**src/rtl/tdm_demux4_if.sv**
```systemverilog
// rtl/tdm_demux4_if.sv - serial TDM stream in, reassembled four-channel frame out
interface tdm_demux4_if;
  logic       din;
  logic       din_valid;
  logic       frame_sync;
  logic       out0;
  logic       out1;
  logic       out2;
  logic       out3;
  logic       frame_valid;
  logic [1:0] slot;
  logic       locked;
  logic       sync_err;

  modport master (
    output din, din_valid, frame_sync,
    input  out0, out1, out2, out3, frame_valid, slot, locked, sync_err
  );

  modport slave (
    input  din, din_valid, frame_sync,
    output out0, out1, out2, out3, frame_valid, slot, locked, sync_err
  );
endinterface

```
**src/rtl/tdm_demux4.sv**
```systemverilog
// rtl/tdm_demux4.sv - four-slot TDM demultiplexer with frame-sync lock tracking
module tdm_demux4 #(
  parameter int SYNC_LOSS_LIMIT = 3
) (
  input logic         clk,
  input logic         rst_n,
  tdm_demux4_if.slave bus
);

  typedef enum logic {HUNT, LOCKED} state_t;

  state_t     state_q, state_d;
  logic [1:0] slot_q, slot_d;
  logic [3:0] miss_q, miss_d;
  logic [2:0] shadow_q, shadow_d;
  logic [3:0] out_q, out_d;
  logic       frame_valid_q, frame_valid_d;
  logic       sync_err_q, sync_err_d;
  logic       locked_q;
  logic [3:0] miss_inc;

  assign miss_inc = miss_q + 4'd1;

  always_ff @(posedge clk or negedge rst_n) begin
    if (!rst_n) begin
      state_q       <= HUNT;
      slot_q        <= 2'd0;
      miss_q        <= 4'd0;
      shadow_q      <= 3'd0;
      out_q         <= 4'd0;
      frame_valid_q <= 1'b0;
      sync_err_q    <= 1'b0;
      locked_q      <= 1'b0;
    end else begin
      state_q       <= state_d;
      slot_q        <= slot_d;
      miss_q        <= miss_d;
      shadow_q      <= shadow_d;
      out_q         <= out_d;
      frame_valid_q <= frame_valid_d;
      sync_err_q    <= sync_err_d;
      locked_q      <= (state_d == LOCKED);
    end
  end

  always_comb begin
    state_d       = state_q;
    slot_d        = slot_q;
    miss_d        = miss_q;
    shadow_d      = shadow_q;
    out_d         = out_q;
    frame_valid_d = 1'b0;
    sync_err_d    = 1'b0;
    if (bus.din_valid) begin
      case (state_q)
        HUNT: begin
          if (bus.frame_sync) begin
            shadow_d[0] = bus.din;
            slot_d      = 2'd1;
            miss_d      = 4'd0;
            state_d     = LOCKED;
          end
        end
        default: begin
          if (slot_q == 2'd0) begin
            if (bus.frame_sync) begin
              shadow_d[0] = bus.din;
              slot_d      = 2'd1;
              miss_d      = 4'd0;
            end else if (miss_inc == 4'(SYNC_LOSS_LIMIT)) begin
              // Lock lost: this beat is dropped rather than starting a frame.
              state_d = HUNT;
              slot_d  = 2'd0;
              miss_d  = 4'd0;
            end else begin
              shadow_d[0] = bus.din;
              slot_d      = 2'd1;
              miss_d      = miss_inc;
            end
          end else if (bus.frame_sync) begin
            // Misaligned sync restarts the frame from this beat.
            sync_err_d  = 1'b1;
            shadow_d[0] = bus.din;
            slot_d      = 2'd1;
            miss_d      = 4'd0;
          end else if (slot_q == 2'd3) begin
            out_d         = {bus.din, shadow_q};
            frame_valid_d = 1'b1;
            slot_d        = 2'd0;
          end else begin
            if (slot_q == 2'd1) shadow_d[1] = bus.din;
            else                shadow_d[2] = bus.din;
            slot_d = slot_q + 2'd1;
          end
        end
      endcase
    end
  end

  assign bus.out0        = out_q[0];
  assign bus.out1        = out_q[1];
  assign bus.out2        = out_q[2];
  assign bus.out3        = out_q[3];
  assign bus.frame_valid = frame_valid_q;
  assign bus.sync_err    = sync_err_q;
  assign bus.slot        = slot_q;
  assign bus.locked      = locked_q;

endmodule

```
**src/flat_wrapper.sv**
```systemverilog
// flat-port wrapper written by rule: the top's interface ports become plain ports
module tdm_demux4_flat 
#(
  parameter int SYNC_LOSS_LIMIT = 3
)
  (clk, rst_n, bus_din, bus_din_valid, bus_frame_sync, bus_out0, bus_out1, bus_out2, bus_out3, bus_frame_valid, bus_slot, bus_locked, bus_sync_err);
  tdm_demux4_if bus_i ();
  input logic clk;
  input logic rst_n;
  input wire logic [$bits(bus_i.din)-1:0] bus_din;
  input wire logic [$bits(bus_i.din_valid)-1:0] bus_din_valid;
  input wire logic [$bits(bus_i.frame_sync)-1:0] bus_frame_sync;
  output wire logic [$bits(bus_i.out0)-1:0] bus_out0;
  output wire logic [$bits(bus_i.out1)-1:0] bus_out1;
  output wire logic [$bits(bus_i.out2)-1:0] bus_out2;
  output wire logic [$bits(bus_i.out3)-1:0] bus_out3;
  output wire logic [$bits(bus_i.frame_valid)-1:0] bus_frame_valid;
  output wire logic [$bits(bus_i.slot)-1:0] bus_slot;
  output wire logic [$bits(bus_i.locked)-1:0] bus_locked;
  output wire logic [$bits(bus_i.sync_err)-1:0] bus_sync_err;
  assign bus_i.din = bus_din;
  assign bus_i.din_valid = bus_din_valid;
  assign bus_i.frame_sync = bus_frame_sync;
  assign bus_out0 = bus_i.out0;
  assign bus_out1 = bus_i.out1;
  assign bus_out2 = bus_i.out2;
  assign bus_out3 = bus_i.out3;
  assign bus_frame_valid = bus_i.frame_valid;
  assign bus_slot = bus_i.slot;
  assign bus_locked = bus_i.locked;
  assign bus_sync_err = bus_i.sync_err;
  tdm_demux4 #(.SYNC_LOSS_LIMIT(SYNC_LOSS_LIMIT)) u_core (.clk(clk), .rst_n(rst_n), .bus(bus_i));
endmodule
```
**config.mk**
```make
export PLATFORM = asap7
export DESIGN_NAME = tdm_demux4_flat
export DESIGN_NICKNAME = d
export VERILOG_FILES = /design/src/rtl/tdm_demux4_if.sv /design/src/rtl/tdm_demux4.sv /design/src/flat_wrapper.sv
export SDC_FILE = /design/constraint.sdc
export NUM_CORES = 1
export LEC_CHECK = 0
export BUFFER_PORTS_ARGS = -buffer_cell BUFx2_ASAP7_75t_R
export CELL_PAD_IN_SITES_DETAIL_PLACEMENT = 1
export CELL_PAD_IN_SITES_GLOBAL_PLACEMENT = 1
export CORE_ASPECT_RATIO = 0.75
export CORE_MARGIN = 1
export CORE_UTILIZATION = 40
export CORNER = BC
export CTS_BUF_LIST = BUFx2_ASAP7_75t_R
export CTS_CLUSTER_SIZE = 12
export DETAILED_ROUTE_END_ITERATION = 10
export GPL_ROUTABILITY_DRIVEN = 0
export PLACE_DENSITY_LB_ADDON = 0.1
export SYNTH_ARGS = -nofsm -noshare
export SYNTH_HDL_FRONTEND = slang
export SYNTH_SLANG_ARGS = --single-unit
```
**constraint.sdc**
```tcl
# times in ps, capacitances in fF
create_clock -name clk -period 150 [get_ports clk]
set_input_delay 15 -clock clk [delete_from_list [all_inputs] [get_ports clk]]
set_output_delay 15 -clock clk [all_outputs]
set_load 2 [all_outputs]
```
==> results of run 1 <==
==> cell usage in the layout, fill, tap and decap left out, types with 3 or more instances in the layout <==
master	count
AND3x1	3
BUFx2	17
BUFx3	21
BUFx6f	3
DFFASRHQNx1	16
INVx1	9
INVx2	3
NAND2x1	8
OA21x2	7
OAI21x1	6
OR2x2	3
OR5x1	3
TIEHIx1	16
==> state kept, by name (all words and copies together), names as in the netlist <==
register and count:
u_core.miss_q 4, u_core.out_q 4, u_core.shadow_q 3, u_core.bus.slot 2, u_core.bus.frame_valid 1, u_core.bus.sync_err 1, u_core.state_q 1
==> final cells by class <==
cell class	count	share of cell area [%]
inverter	13	4.12
clock inverter	1	0.336
timing repair buffer	38	19.0
multi-input combinational	49	30.5
tie	16	4.04
clock buffer	3	1.26
tap	34	5.72
sequential	16	35.0
==> worst paths after layout <==
path | end | cells after the start
worst max-delay path | u_core.out_q[3] | 4
worst min-delay path | u_core.out_q[1] | 3
worst max register to register | u_core.out_q[3] | 4
worst min register to register | u_core.out_q[0] | 2
max in group asynchronous | u_core.shadow_q[2] | 3
min in group clk | u_core.bus.slot[1] | 3
==> metal layers <==
layer  routed length [um]  track usage [%]  vias up  share of wire (%)
M1                      -                -      366                  -
M2                    102             13.5      533                 41
M3                    116             11.2       41                 47
M4                     20             2.81       11                8.1
M5                      8             2.45        0                3.2
M6                      0                0        0                  0
M7                      0                0        -                  0
==> power by group through the flow <==
stage	logic, uW	clock network [uW]	registers [uW]
floorplan	245	0	266
global placement	340	0	269
detailed placement	342	0	270
CTS	392	85.1	264
global route	425	89.7	269
finish	408	83.7	266
==> metrics by stage <==
| step | TNS, ps | power (uW) | instances | cell area (um2) | hold WS, ps |
|---|---|---|---|---|---|
| after global placement | -11.3 | 609 | 153 | 15.6 | 21.7 |
| after CTS | -16.7 | 741 | 167 | 16.9 | 6.18 |
| final | -23.0 | 757 | 170 | 17.3 | 6.66 |
| after global routing | -55.3 | 784 | 170 | 17.3 | 6.24 |
| after detailed placement | -16.7 | 612 | 153 | 15.6 | 21.8 |
| after floorplan | -12.6 | 510 | 99 | 13.1 | -1.90 |
==> what timing repair did <==
action,CTS,global route
gates resized for setup,7,3
hold buffers,3,0
setup endpoints to repair,11,12
pin swaps,6,5
endpoints found under the hold margin,19,0
setup buffers,7,3
==> worst max-delay path, stage by stage (launching register included) <==
cell and delay (ps):
DFFASRHQNx1 56, OR5x2 47, INVx5 12, AND2x4 15, AO21x2 11
==> logic make-up after synthesis <==
family / count (synthesis) / share of synthesized area (%)
AND/OR/NAND/NOR: 28 / 21.9
buffers and inverters: 18 / 9.27
other: 1 / 0.352
AO/OA/AOI/OAI: 20 / 18.3
flip-flops: 16 / 48.8
XOR/XNOR: 1 / 1.29
==> results.tsv, run 1 <==
metric	value	unit
ys_types	27	
htreeDepth	1	
final_layout_size_suffix_gt1_share	50.7	%
violations	setup timing	
cp-startpoint	u_core.state_q	
cts_inserted_buffers	3	
fin_crit	156	ps
clock_sinks	16	
grt_max_degree	17	
worstSetupPathType	register to register	
p_leak	0.00949	uW
synth_most_common_cell	DFFASRHQNx1	
avgSynthCellArea	0.148	um2
seq_power_share	35.1	%
setup_violations	8	
die_w	8.43	um
synth_top_cell_by_area	DFFASRHQNx1	
rows	17	
ys_warn_count	1	
worstHoldPathType	primary input to asynchronous set/reset pin	
p_switching	283	uW
port_buffers	13	
die_area	57.6	um2
overflow	0	
cp_max_fo	8	
drtIter0Drc	6	
period_share	104	%
grt_usage	6.06	%
detail_route.wl_per_cell	1.46	um
grt_pass1_vias	872	
relSlewSlack	83.0	%
crit_arrival	176	ps
reg2reg_from	u_core.state_q	
dp_hpwl	177	um
fin_skew	3.42	ps
ys_seq_elements	16	
via_count	951	
fillCellCount	224	
wirelength	248	um
ys.flop_type	DFFASRHQNx1	
fin_util	59.3	%
insertion_delay	33	ps
grt_pass1_wl	410	um
power_density	43700	nW/um2
r2r_slack	-6	ps
p_comb_share	53.9	%
synth_area_leaders	DFFASRHQNx1 (49%), NAND2x1 (6.3%), OA21x2 (5.8%)	
viasPerCell	5.59	
status	finished, violations left	
cp_data_required_time	171	ps
vdd_drop_max	7.62	mV
dr.pass1.iters	2	
cp-end-kind	register	
pin_count	14	
final_nets	142	
p_int	474	uW
syn-cell-area	12.4	um2
yosysTopAreaCellShare	48.8	%
worst_pin_slew	54.4	ps
syn_inst	84	
worst_setup_path_start_kind	register	
ant_nets	0	
clkTransAtPathRegs	23	ps
max_freq	6430	MHz
synthArstFlopShare	100	%
clkPwrFrac	11.0	%
ys_seq_area_share	48.8	%
die_height	6.83	um
initial_core_util	42.5	%
rsz0062_at_grt	true	
n_antenna_cell	0	
hold_viol_final	0	
finalMaxSlewViolations	0	
layout_setup_ws	-5.51	ps
seqCellArea	6.07	um2
multi_input_area	5.29	um2
synthTopCellsByCount	DFFASRHQNx1 (16), INVx1 (11), NAND2x1 (9)	
clk_path_buf_depth	2	
drv_cap	0	
tritoncts	built	
netSwitchingFraction	37.4	%
core	29.2	um2
drc_errors	0	
place_ws	-8.84	ps
clockRootBuffer	BUFx2	
area_growth_syn_to_layout	39.6	%
(Power assumes the default switching activity.)
==> inputs of run 2 (changes only) <==
--- a/config.mk
+++ b/config.mk
@@ -6,8 +6,6 @@
 export NUM_CORES = 1
 export LEC_CHECK = 0
 export BUFFER_PORTS_ARGS = -buffer_cell BUFx2_ASAP7_75t_R
-export CELL_PAD_IN_SITES_DETAIL_PLACEMENT = 1
-export CELL_PAD_IN_SITES_GLOBAL_PLACEMENT = 1
 export CORE_ASPECT_RATIO = 0.75
 export CORE_MARGIN = 1
 export CORE_UTILIZATION = 40
@@ -16,7 +14,6 @@
 export CTS_CLUSTER_SIZE = 12
 export DETAILED_ROUTE_END_ITERATION = 10
 export GPL_ROUTABILITY_DRIVEN = 0
-export PLACE_DENSITY_LB_ADDON = 0.1
 export SYNTH_ARGS = -nofsm -noshare
 export SYNTH_HDL_FRONTEND = slang
 export SYNTH_SLANG_ARGS = --single-unit
==> run 2 against run 1 <==
Against the previous run: the flow still finishes with violations (setup timing); sequential share of layout area decreased by 0.23 points; non-clock buffer count is 1 higher; via count fell by 0.11%; clock power shrank 2%; sequential power is 2% lower; utilization rose by 0.40 points; fmax grew 0.81%; hold slack got worse by 0.39 ps.
==> results.tsv, run 2 (synthesis gave the netlist of run 1 again) <==
metric	value	unit	change
clock_sinks	16		unchanged
worst_setup_path_start_kind	register		
ant_nets	0		unchanged
clk_path_buf_depth	2		unchanged
top_regs	u_core.miss_q x4, u_core.out_q x4, u_core.shadow_q x3		
placedInstanceArea	16.2	um2	+3.7%
final_layout_size_suffix_gt1_share	51.1	%	+0.36 points
reg2reg_from	u_core.bus.slot[1]		
worstHoldPathType	primary input to asynchronous set/reset pin		
grt_pass1_wl	388	um	-5.4%
violations	setup timing		
dp_hpwl	168	um	-5.1%
cp_data_required_time	170	ps	about the same
period_share	103	%	-0.83 points
wirelength	227	um	-8.5%
pin_count	14		unchanged
p_int	479	uW	+1.1%
mostFrequentLayoutCells	BUFx3 (21), BUFx2 (17), DFFASRHQNx1 (16), TIEHIx1 (16), INVx1 (9)		
layout_commonest_cell	BUFx3		
cp_slowest_stage_delay	52	ps	-5 ps
crit_path_cell_trace	NAND2x1 -> OR5x1 -> XOR2x2 -> AND2x2		
htreeDepth	1		unchanged
cts_inserted_buffers	3		unchanged
insertion_delay	33	ps	about the same
fin_area	17.5	um2	+0.67%
vdd_drop_max	6.89	mV	-9.6%
grt_max_degree	17		unchanged
overflow	0		unchanged
die_area	57.6	um2	unchanged
tritoncts	built		
dr_wl_m3	106	um	-8.6%
power_density	43600	nW/um2	-0.12%
die_w	8.43	um	unchanged
r2r-end	u_core.miss_q[3]		
dr.pass1.iters	2		unchanged
crit_cells	4		unchanged
core	29.2	um2	unchanged
port_buffers	13		unchanged
die_height	6.83	um	unchanged
grt_usage	5.64	%	-0.41 points
p_comb_share	54.9	%	+1.0 points
rsz0062_at_grt	true		
detail_route.wl_per_cell	1.33	um	-9.0%
cp-end-kind	register		
crit_arrival	174	ps	-2 ps
clockRootBuffer	BUFx2		
p_switching	282	uW	-0.39%
clkTransAtPathRegs	22	ps	about the same
wl_m2	95	um	-6.9%
cp_max_fo	4		-4
area_growth_syn_to_layout	40.5	%	
max_freq	6480	MHz	+0.81%
hold_viol_final	0		unchanged
drtIter0Drc	24		+18
worst_pin_slew	52.4	ps	-2.02 ps
n_antenna_cell	0		unchanged
drv_cap	0		unchanged
finalMaxSlewViolations	0		unchanged
final_nets	143		+0.70%
viasPerCell	5.56		-0.69%
grt_pass1_vias	879		+0.80%
clkPwrFrac	10.8	%	-0.2 points
via_count	950		-0.11%
status	finished, violations left		
layout_setup_ws	-4.26	ps	+1.25 ps
m4_length	18	um	-10%
relSlewSlack	83.6	%	+0.63 points
setup_violations	5		-3
r2r_cells	4		unchanged
critPathSlowestCell	DFFASRHQNx1		
r2r_slack	-4	ps	about the same
fin_crit	154	ps	-1.25 ps
initial_core_util	42.5	%	unchanged
fin_skew	3.22	ps	-0.193 ps
seq_power_share	34.3	%	-0.8 points
drc_errors	0		unchanged
netSwitchingFraction	37.0	%	-0.35 points
p_total	762	uW	+0.55%
rows	17		unchanged
cp_top_family	simple AND/OR/NAND/NOR gates		
worstSetupPathType	register to register		
p_leak	0.00962	uW	+1.4%
cp_num_buf_inv	0		-1
run 2: cell count changes in the layout (fill, tap and decap cells not counted), sizes merged:
cell	previous run	this run
BUF	41	42
run 2: worst max-delay path by stage:
stage / to / from
after floorplan: u_core.miss_q[3] / u_core.miss_q[0]
after global placement: u_core.miss_q[1] / u_core.bus.slot[1]
after detailed placement: u_core.miss_q[3] / u_core.state_q
after CTS: u_core.out_q[0] / u_core.bus.slot[0]
after global routing: u_core.out_q[0] / u_core.bus.slot[0]
final: u_core.miss_q[3] / u_core.bus.slot[1]
run 2: repair_timing:
action | CTS | global route
setup buffers | 5 | 1
gates resized for setup | 7 | 3
setup endpoints to repair | 7 | 12
hold endpoints to repair | 19 | 0
hold buffers | 3 | 0
pin swaps | 5 | 5
run 2: final cells by class:
type,instances,area (um2)
clock buffer,3,0.219
tie,16,0.700
fill,170,11.8
timing repair buffer,39,3.41
sequential,16,6.07
inverter,13,0.714
tap,34,0.991
clock inverter,1,0.0583
multi-input combinational,49,5.29
run 2: power groups by stage:
stage	Combinational [uW]	Sequential [uW]	Clock (uW)
after floorplan	245	266	0
after global placement	366	265	0
after detailed placement	368	265	0
after CTS	402	261	85.4
after global routing	435	264	88.7
final	418	261	82.4
run 2: worst min-delay path: stages:
cell	delay, ps
BUFx2	10
BUFx2	11
BUFx2	28
run 2: per-layer routing:
layer | vias up | track usage, % | part of all wire [%]
M2 | 520 | 12.1 | 42
M4 | 13 | 2.52 | 7.9
M3 | 49 | 11.0 | 47
M1 | 368 | - | -
M7 | - | 0 | 0
M5 | 0 | 2.21 | 3.5
M6 | 0 | 0 | 0
run 2: per-stage QoR:
step | TNS, ps | cells | setup WS [ps] | util (%) | hold slack (ps)
after floorplan | -12.6 | 99 | -12.6 | - | -1.90
after global placement | -0.0420 | 159 | -0.0420 | 55.3 | 21.2
after detailed placement | -1.12 | 159 | -0.759 | 55.3 | 21.3
after CTS | -9.27 | 170 | -3.21 | 59.0 | 6.41
after global routing | -35.5 | 171 | -6.77 | 59.7 | 6.58
final | -15.1 | 171 | -4.26 | 59.7 | 6.27
